File: config.mk
export PLATFORM = asap7
export DESIGN_NAME = vnp4_egress_demux
export DESIGN_NICKNAME = d
export VERILOG_FILES = /design/src/rtl/vnp4_egress_demux.sv
export SDC_FILE = /design/constraint.sdc
export NUM_CORES = 2
export LEC_CHECK = 0
export BUFFER_PORTS_ARGS = -buffer_cell BUFx2_ASAP7_75t_R
export CAP_MARGIN = 5
export CORE_AREA = 2 2 63.7 63.9
export CORNER = BC
export DETAILED_ROUTE_END_ITERATION = 6
export DIE_AREA = 0 0 65.7 65.9
export HOLD_SLACK_MARGIN = 8.0
export PLACE_DENSITY_LB_ADDON = 0.2
export SLEW_MARGIN = 20
export SYNTH_ARGS = -nofsm -noshare
export SYNTH_HDL_FRONTEND = slang
export SYNTH_SLANG_ARGS = --single-unit
File: constraint.sdc
# times in ps, capacitances in fF
create_clock -name aclk -period 3800 [get_ports aclk]
set_clock_uncertainty 5 [all_clocks]
set_input_delay 380 -clock aclk [delete_from_list [all_inputs] [get_ports aclk]]
set_output_delay 380 -clock aclk [all_outputs]
set_load 1 [all_outputs]
File: src/rtl/vnp4_egress_demux.sv
// rtl/vnp4_egress_demux.sv - egress demux from the VNP4 core to QDMA C2H and CMAC TX streams
// SOP metadata picks one output. Beats pass through a 2-entry FIFO tagged per entry; undeliverable packets are dropped and counted.
module vnp4_egress_demux #(
  parameter int NUM_PHYS_FUNC = 1,
  parameter int NUM_CMAC_PORT = 1,
  parameter int DATA_W        = 512
) (
  input  logic                                   aclk,
  input  logic                                   areset,
  input  logic [DATA_W-1:0]                      s_axis_tdata,
  input  logic [DATA_W/8-1:0]                    s_axis_tkeep,
  input  logic                                   s_axis_tvalid,
  input  logic                                   s_axis_tlast,
  output logic                                   s_axis_tready,
  input  logic                                   s_user_valid,
  input  logic [15:0]                            s_user_size,
  input  logic [15:0]                            s_user_src_pf,
  input  logic [15:0]                            s_user_src_cmac,
  input  logic [15:0]                            s_user_dst_pf,
  input  logic [15:0]                            s_user_dst_cmac,
  input  logic [1:0]                             s_user_to_direction,
  output logic [NUM_PHYS_FUNC-1:0][DATA_W-1:0]   m_axis_pf_tdata,
  output logic [NUM_PHYS_FUNC-1:0][DATA_W/8-1:0] m_axis_pf_tkeep,
  output logic [NUM_PHYS_FUNC-1:0]               m_axis_pf_tlast,
  output logic [NUM_PHYS_FUNC-1:0]               m_axis_pf_tvalid,
  input  logic [NUM_PHYS_FUNC-1:0]               m_axis_pf_tready,
  output logic [NUM_PHYS_FUNC-1:0][15:0]         m_axis_pf_tuser_size,
  output logic [NUM_PHYS_FUNC-1:0][15:0]         m_axis_pf_tuser_src,
  output logic [NUM_PHYS_FUNC-1:0][15:0]         m_axis_pf_tuser_dst,
  output logic [NUM_CMAC_PORT-1:0][DATA_W-1:0]   m_axis_cmac_tdata,
  output logic [NUM_CMAC_PORT-1:0][DATA_W/8-1:0] m_axis_cmac_tkeep,
  output logic [NUM_CMAC_PORT-1:0]               m_axis_cmac_tlast,
  output logic [NUM_CMAC_PORT-1:0]               m_axis_cmac_tvalid,
  input  logic [NUM_CMAC_PORT-1:0]               m_axis_cmac_tready,
  output logic [NUM_CMAC_PORT-1:0][15:0]         m_axis_cmac_tuser_size,
  output logic [NUM_CMAC_PORT-1:0][15:0]         m_axis_cmac_tuser_src,
  output logic [NUM_CMAC_PORT-1:0][15:0]         m_axis_cmac_tuser_dst,
  output logic [31:0]                            drop_pkt_cnt
);
  localparam int KEEP_W = DATA_W / 8;

  typedef enum logic [1:0] {IDLE, FWD, DROP} state_t;

  typedef struct packed {
    logic        is_cmac;
    logic [1:0]  idx;
    logic [15:0] size;
    logic [15:0] src;
    logic [15:0] dst;
  } tgt_t;

  typedef struct packed {
    logic [DATA_W-1:0] data;
    logic [KEEP_W-1:0] keep;
    logic              last;
    tgt_t              tgt;
  } entry_t;

  state_t      state_q, state_d;
  tgt_t        tgt_q, tgt_d;
  entry_t      mem_q [2];
  entry_t      mem_d [2];
  logic        wr_ptr_q, wr_ptr_d, rd_ptr_q, rd_ptr_d;
  logic [1:0]  count_q, count_d;
  logic [31:0] drop_cnt_q, drop_cnt_d;
  logic        run_q, run_d;

  tgt_t        sop_tgt, cur_tgt;
  logic        sop_drop, in_ready, hs, push, pop;
  entry_t      head, new_e;

  // Each output side reports its own src/dst index pair.
  always_comb begin
    sop_drop     = 1'b1;
    sop_tgt      = '0;
    sop_tgt.size = s_user_size;
    if (s_user_valid && s_user_to_direction == 2'd1 &&
        s_user_dst_pf < 16'(NUM_PHYS_FUNC)) begin
      sop_drop    = 1'b0;
      sop_tgt.idx = s_user_dst_pf[1:0];
      sop_tgt.src = s_user_src_pf;
      sop_tgt.dst = s_user_dst_pf;
    end else if (s_user_valid && s_user_to_direction == 2'd2 &&
                 s_user_dst_cmac < 16'(NUM_CMAC_PORT)) begin
      sop_drop        = 1'b0;
      sop_tgt.is_cmac = 1'b1;
      sop_tgt.idx     = s_user_dst_cmac[1:0];
      sop_tgt.src     = s_user_src_cmac;
      sop_tgt.dst     = s_user_dst_cmac;
    end
  end

  always_comb begin
    head     = mem_q[rd_ptr_q];
    in_ready = run_q && ((state_q == DROP) || (count_q != 2'd2));
    hs       = s_axis_tvalid && in_ready;
    cur_tgt  = (state_q == IDLE) ? sop_tgt : tgt_q;
    push     = hs && ((state_q == FWD) || (state_q == IDLE && !sop_drop));

    new_e      = '0;
    new_e.data = s_axis_tdata;
    new_e.keep = s_axis_tkeep;
    new_e.last = s_axis_tlast;
    new_e.tgt  = cur_tgt;

    pop                    = 1'b0;
    m_axis_pf_tdata        = '0;
    m_axis_pf_tkeep        = '0;
    m_axis_pf_tlast        = '0;
    m_axis_pf_tvalid       = '0;
    m_axis_pf_tuser_size   = '0;
    m_axis_pf_tuser_src    = '0;
    m_axis_pf_tuser_dst    = '0;
    m_axis_cmac_tdata      = '0;
    m_axis_cmac_tkeep      = '0;
    m_axis_cmac_tlast      = '0;
    m_axis_cmac_tvalid     = '0;
    m_axis_cmac_tuser_size = '0;
    m_axis_cmac_tuser_src  = '0;
    m_axis_cmac_tuser_dst  = '0;
    for (int p = 0; p < NUM_PHYS_FUNC; p++) begin
      m_axis_pf_tvalid[p]     = (count_q != 2'd0) && !head.tgt.is_cmac && (head.tgt.idx == 2'(p));
      m_axis_pf_tdata[p]      = head.data;
      m_axis_pf_tkeep[p]      = head.keep;
      m_axis_pf_tlast[p]      = head.last;
      m_axis_pf_tuser_size[p] = head.tgt.size;
      m_axis_pf_tuser_src[p]  = head.tgt.src;
      m_axis_pf_tuser_dst[p]  = head.tgt.dst;
      pop = pop | (m_axis_pf_tvalid[p] & m_axis_pf_tready[p]);
    end
    for (int c = 0; c < NUM_CMAC_PORT; c++) begin
      m_axis_cmac_tvalid[c]     = (count_q != 2'd0) && head.tgt.is_cmac && (head.tgt.idx == 2'(c));
      m_axis_cmac_tdata[c]      = head.data;
      m_axis_cmac_tkeep[c]      = head.keep;
      m_axis_cmac_tlast[c]      = head.last;
      m_axis_cmac_tuser_size[c] = head.tgt.size;
      m_axis_cmac_tuser_src[c]  = head.tgt.src;
      m_axis_cmac_tuser_dst[c]  = head.tgt.dst;
      pop = pop | (m_axis_cmac_tvalid[c] & m_axis_cmac_tready[c]);
    end
    s_axis_tready = in_ready;
    drop_pkt_cnt  = drop_cnt_q;
  end

  always_comb begin
    state_d    = state_q;
    tgt_d      = tgt_q;
    drop_cnt_d = drop_cnt_q;
    run_d      = 1'b1;
    mem_d      = mem_q;
    wr_ptr_d   = wr_ptr_q;
    rd_ptr_d   = rd_ptr_q;
    count_d    = count_q;
    if (hs) begin
      case (state_q)
        IDLE: begin
          tgt_d = sop_tgt;
          if (sop_drop && drop_cnt_q != 32'hFFFF_FFFF) drop_cnt_d = drop_cnt_q + 32'd1;
          if (!s_axis_tlast) state_d = sop_drop ? DROP : FWD;
        end
        default: if (s_axis_tlast) state_d = IDLE;
      endcase
    end
    if (push) begin
      mem_d[wr_ptr_q] = new_e;
      wr_ptr_d        = ~wr_ptr_q;
    end
    if (pop) rd_ptr_d = ~rd_ptr_q;
    case ({push, pop})
      2'b10:   count_d = count_q + 2'd1;
      2'b01:   count_d = count_q - 2'd1;
      default: count_d = count_q;
    endcase
  end

  always_ff @(posedge aclk or posedge areset) begin
    if (areset) begin
      state_q    <= IDLE;
      tgt_q      <= '0;
      drop_cnt_q <= '0;
      run_q      <= 1'b0;
      mem_q[0]   <= '0;
      mem_q[1]   <= '0;
      wr_ptr_q   <= 1'b0;
      rd_ptr_q   <= 1'b0;
      count_q    <= '0;
    end else begin
      state_q    <= state_d;
      tgt_q      <= tgt_d;
      drop_cnt_q <= drop_cnt_d;
      run_q      <= run_d;
      mem_q      <= mem_d;
      wr_ptr_q   <= wr_ptr_d;
      rd_ptr_q   <= rd_ptr_d;
      count_q    <= count_d;
    end
  end
endmodule

==> qor.yml <==
run_status:
  status: "completed"
die:
  initial_core_util: 0.261
  ios: 1950
  dieArea_sq_um: 4330
  die_w_um: 65.7
  design.core.area_sq_um: 3790
  fp-row-count: 228
  fp.dieH_um: 65.9
critical_path:
  crit_path_cell_trace: "INVx3 -> BUFx6f -> BUFx16f -> BUFx3 -> BUFx3 -> BUFx3 -> AOI21x1 -> BUFx2"
  arrival_ps: 659
  cp.required_ps: 3415
  cpMaxStageDelayCell: "BUFx3"
  cpMostUsedCell: "BUFx3"
  cp_max_fo: 40
  cp-start-kind: "flip-flop"
  crit_type: "reg2out"
  cp-end-kind: "output pin"
  slowest_delay_ps: 69
cts:
  clock_latency_ps: 98
  cts_root_buf: "BUFx16f"
  post-cts-setup-buffers: 0
  cts_tree: "built"
  clk_path_buf_depth: 4
  clkSlewWorstSetupHoldPaths_ps: 17
  cts_sinks: 1346
  numCtsBuffers: 84
  ctsResizeCount: 0
  hold_buffers: 0
  cts.htree.levels: 3
cells_and_area:
  final_net_count: 9592
  diodes: 0
  syn2layout_area_growth_pct: 20.1
  final_cell_area_sq_um: 1190
  final_cells: 9676
  drive_above_1_share: 0.457
  final_core_util: 0.313
drt:
  vias_per_cell: 7.43
  routedWlPerCell_um: 3.78
  first_iter_violations: 1230
  vias: 71900
  drc: 0
  first_pass_iters: 5
  ant_nets: 0
  finalWirelength_mm: 36.5
synth:
  yosysSeqAreaShare: 0.515
  synth_top_area_frac: 0.515
  yosysMostFrequentCell: "DFFASRHQNx1"
  synth_seq_cells: 1346
  synth_top_cell_by_area: "DFFASRHQNx1"
  avgSynthCellArea_sq_um: 0.152
  yosys-top-cells-area: "DFFASRHQNx1 (52%), OA21x2 (12%), NAND2x1 (11%), AOI21x1 (7.7%), BUFx2 (7.1%)"
  postSynthCellCount: 6511
  synth_common_cells: "DFFASRHQNx1 (1346), NAND2x1 (1211), OA21x2 (1208)"
  synthFlopType: "DFFASRHQNx1"
  synth_warnings: 1
  synth_cell_types: 30
  syn_area_sq_um: 990
  async_reset_ff_frac: 1.00
timing:
  fin_tns_setup_ps: 0
  max_freq_mhz: 958
  rsz0062_at_grt: "no"
  relSlewSlack: 0.0648
  fin_crit_sh: 0.275
  hold_viol_final: 0
  tightestPinTransition_ps: 299
  setup_viol: 0
  finalMaxSlewViolations: 0
  fin_crit_ps: 1044
pwr:
  irDropWorstVdd_mv: 0.587
  p_leak_nw: 720
  p_per_area_nw_per_um2: 1920
global_route:
  grt_max_degree: 115
  gr-total-overflow: 0
  grt_pass1_wl_mm: 49.6
  grt_pass1_vias: 63000
  grt_usage: 0.0970
placed_design:
  placedCellCount: 9516
  gp_congestion: 0.597
  dp_hpwl_mm: 28.2
  place_area_sq_um: 1140
  portBuffers: 1949
run:
  maxCapViolCount: 0
hold_path:
  hp-class: "reg2reg"
## layer usage
| layer | GRT usage | wire [um] | up-vias |
|---|---|---|---|
| M1 | - | - | 24100 |
| M2 | 0.205 | 13000 | 41600 |
| M3 | 0.173 | 15400 | 4796 |
| M4 | 0.0582 | 5010 | 1353 |
| M5 | 0.0456 | 3050 | 23 |
| M6 | 0.000466 | 20 | 13 |
| M7 | 0.0000887 | 6 | - |
## path summary, 6_finish.rpt
kind / endpoint / slack (ps) / from / cells past startpoint
worst min-delay path: mem_q[636]$_DFFE_PP0P_ / 32 / mem_q[636]$_DFFE_PP0P_ / 1
min in group asynchronous: mem_q[910]$_DFFE_PP0P_ / 311 / areset / 2
worst max register to register: mem_q[122]$_DFFE_PP0P_ / 3028 / state_q[1]$_DFFE_PP0P_ / 12
worst min register to register: mem_q[636]$_DFFE_PP0P_ / 32 / mem_q[636]$_DFFE_PP0P_ / 1
worst max-delay path: m_axis_cmac_tuser_size[14] / 2756 / rd_ptr_q$_DFFE_PP0P_ / 8
max in group asynchronous: mem_q[1244]$_DFFE_PP0P_ / 3107 / areset / 6
## critical path: cells and delay by family, from the launching register on
kind	cells	cell delay [ps]
buf+inv	7	299
compound gates	1	32
flops	1	50
## placed cells by master, fill, tap and decap left out, types with 41 or more instances in the layout
cell type    netlist  routed
BUFx2            963    1961
TIEHIx1            1    1347
DFFASRHQNx1     1346    1346
NAND2x1         1211    1211
OA21x2          1208    1208
AND2x2           660     660
AOI21x1          656     656
BUFx24             0      75
BUFx3             51      59
INVx1             59      57
NOR2x1            53      53
OR3x1             52      52
OAI21x1           48      48
AO21x1            41      41
## power by group
group | switching, W | total (W) | internal, W
registers | 0.000116 | 0.000835 | 0.000718
clock network | 0.000210 | 0.000541 | 0.000331
logic | 0.000464 | 0.000906 | 0.000441
## cell type report
type,instances,area [sq um]
clock buffer,121,41.7
clock inverter,28,3.76
fill,17500,2600
inverter,59,2.64
multi-input combinational,4041,396
sequential,1346,510
tap,686,20.0
tie,1347,58.9
timing repair buffer,2048,155
## flip-flops by register name, indices dropped and copies added, names as in the netlist
register	cells
count_q	2
tgt_q	51
state_q	2
rd_ptr_q	1
wr_ptr_q	1
run_q	1
drop_pkt_cnt	32
mem_q	1256
## through the flow
stage | setup slack (ps) | hold WS (ps) | total power, W
finish | 2756 | 32.0 | 0.00228
detailed placement | 2797 | 32.3 | 0.00177
global route | 2732 | 33.2 | 0.00237
floorplan | 805 | 30.7 | 0.00158
global placement | 2802 | 32.0 | 0.00176
CTS | 2788 | 32.5 | 0.00231
## cell families (layout without fill, tap and decap cells)
logic type | count (synthesis) | in the layout | share of synthesized area
simple gates | 2029 | 2029 | 0.180
other cells | 1 | 1347 | 0.0000442
compound gates | 1986 | 1986 | 0.216
buf+inv | 1123 | 2256 | 0.0844
xor+xnor | 26 | 26 | 0.00421
flops | 1346 | 1346 | 0.515
(Power assumes the default switching activity.)
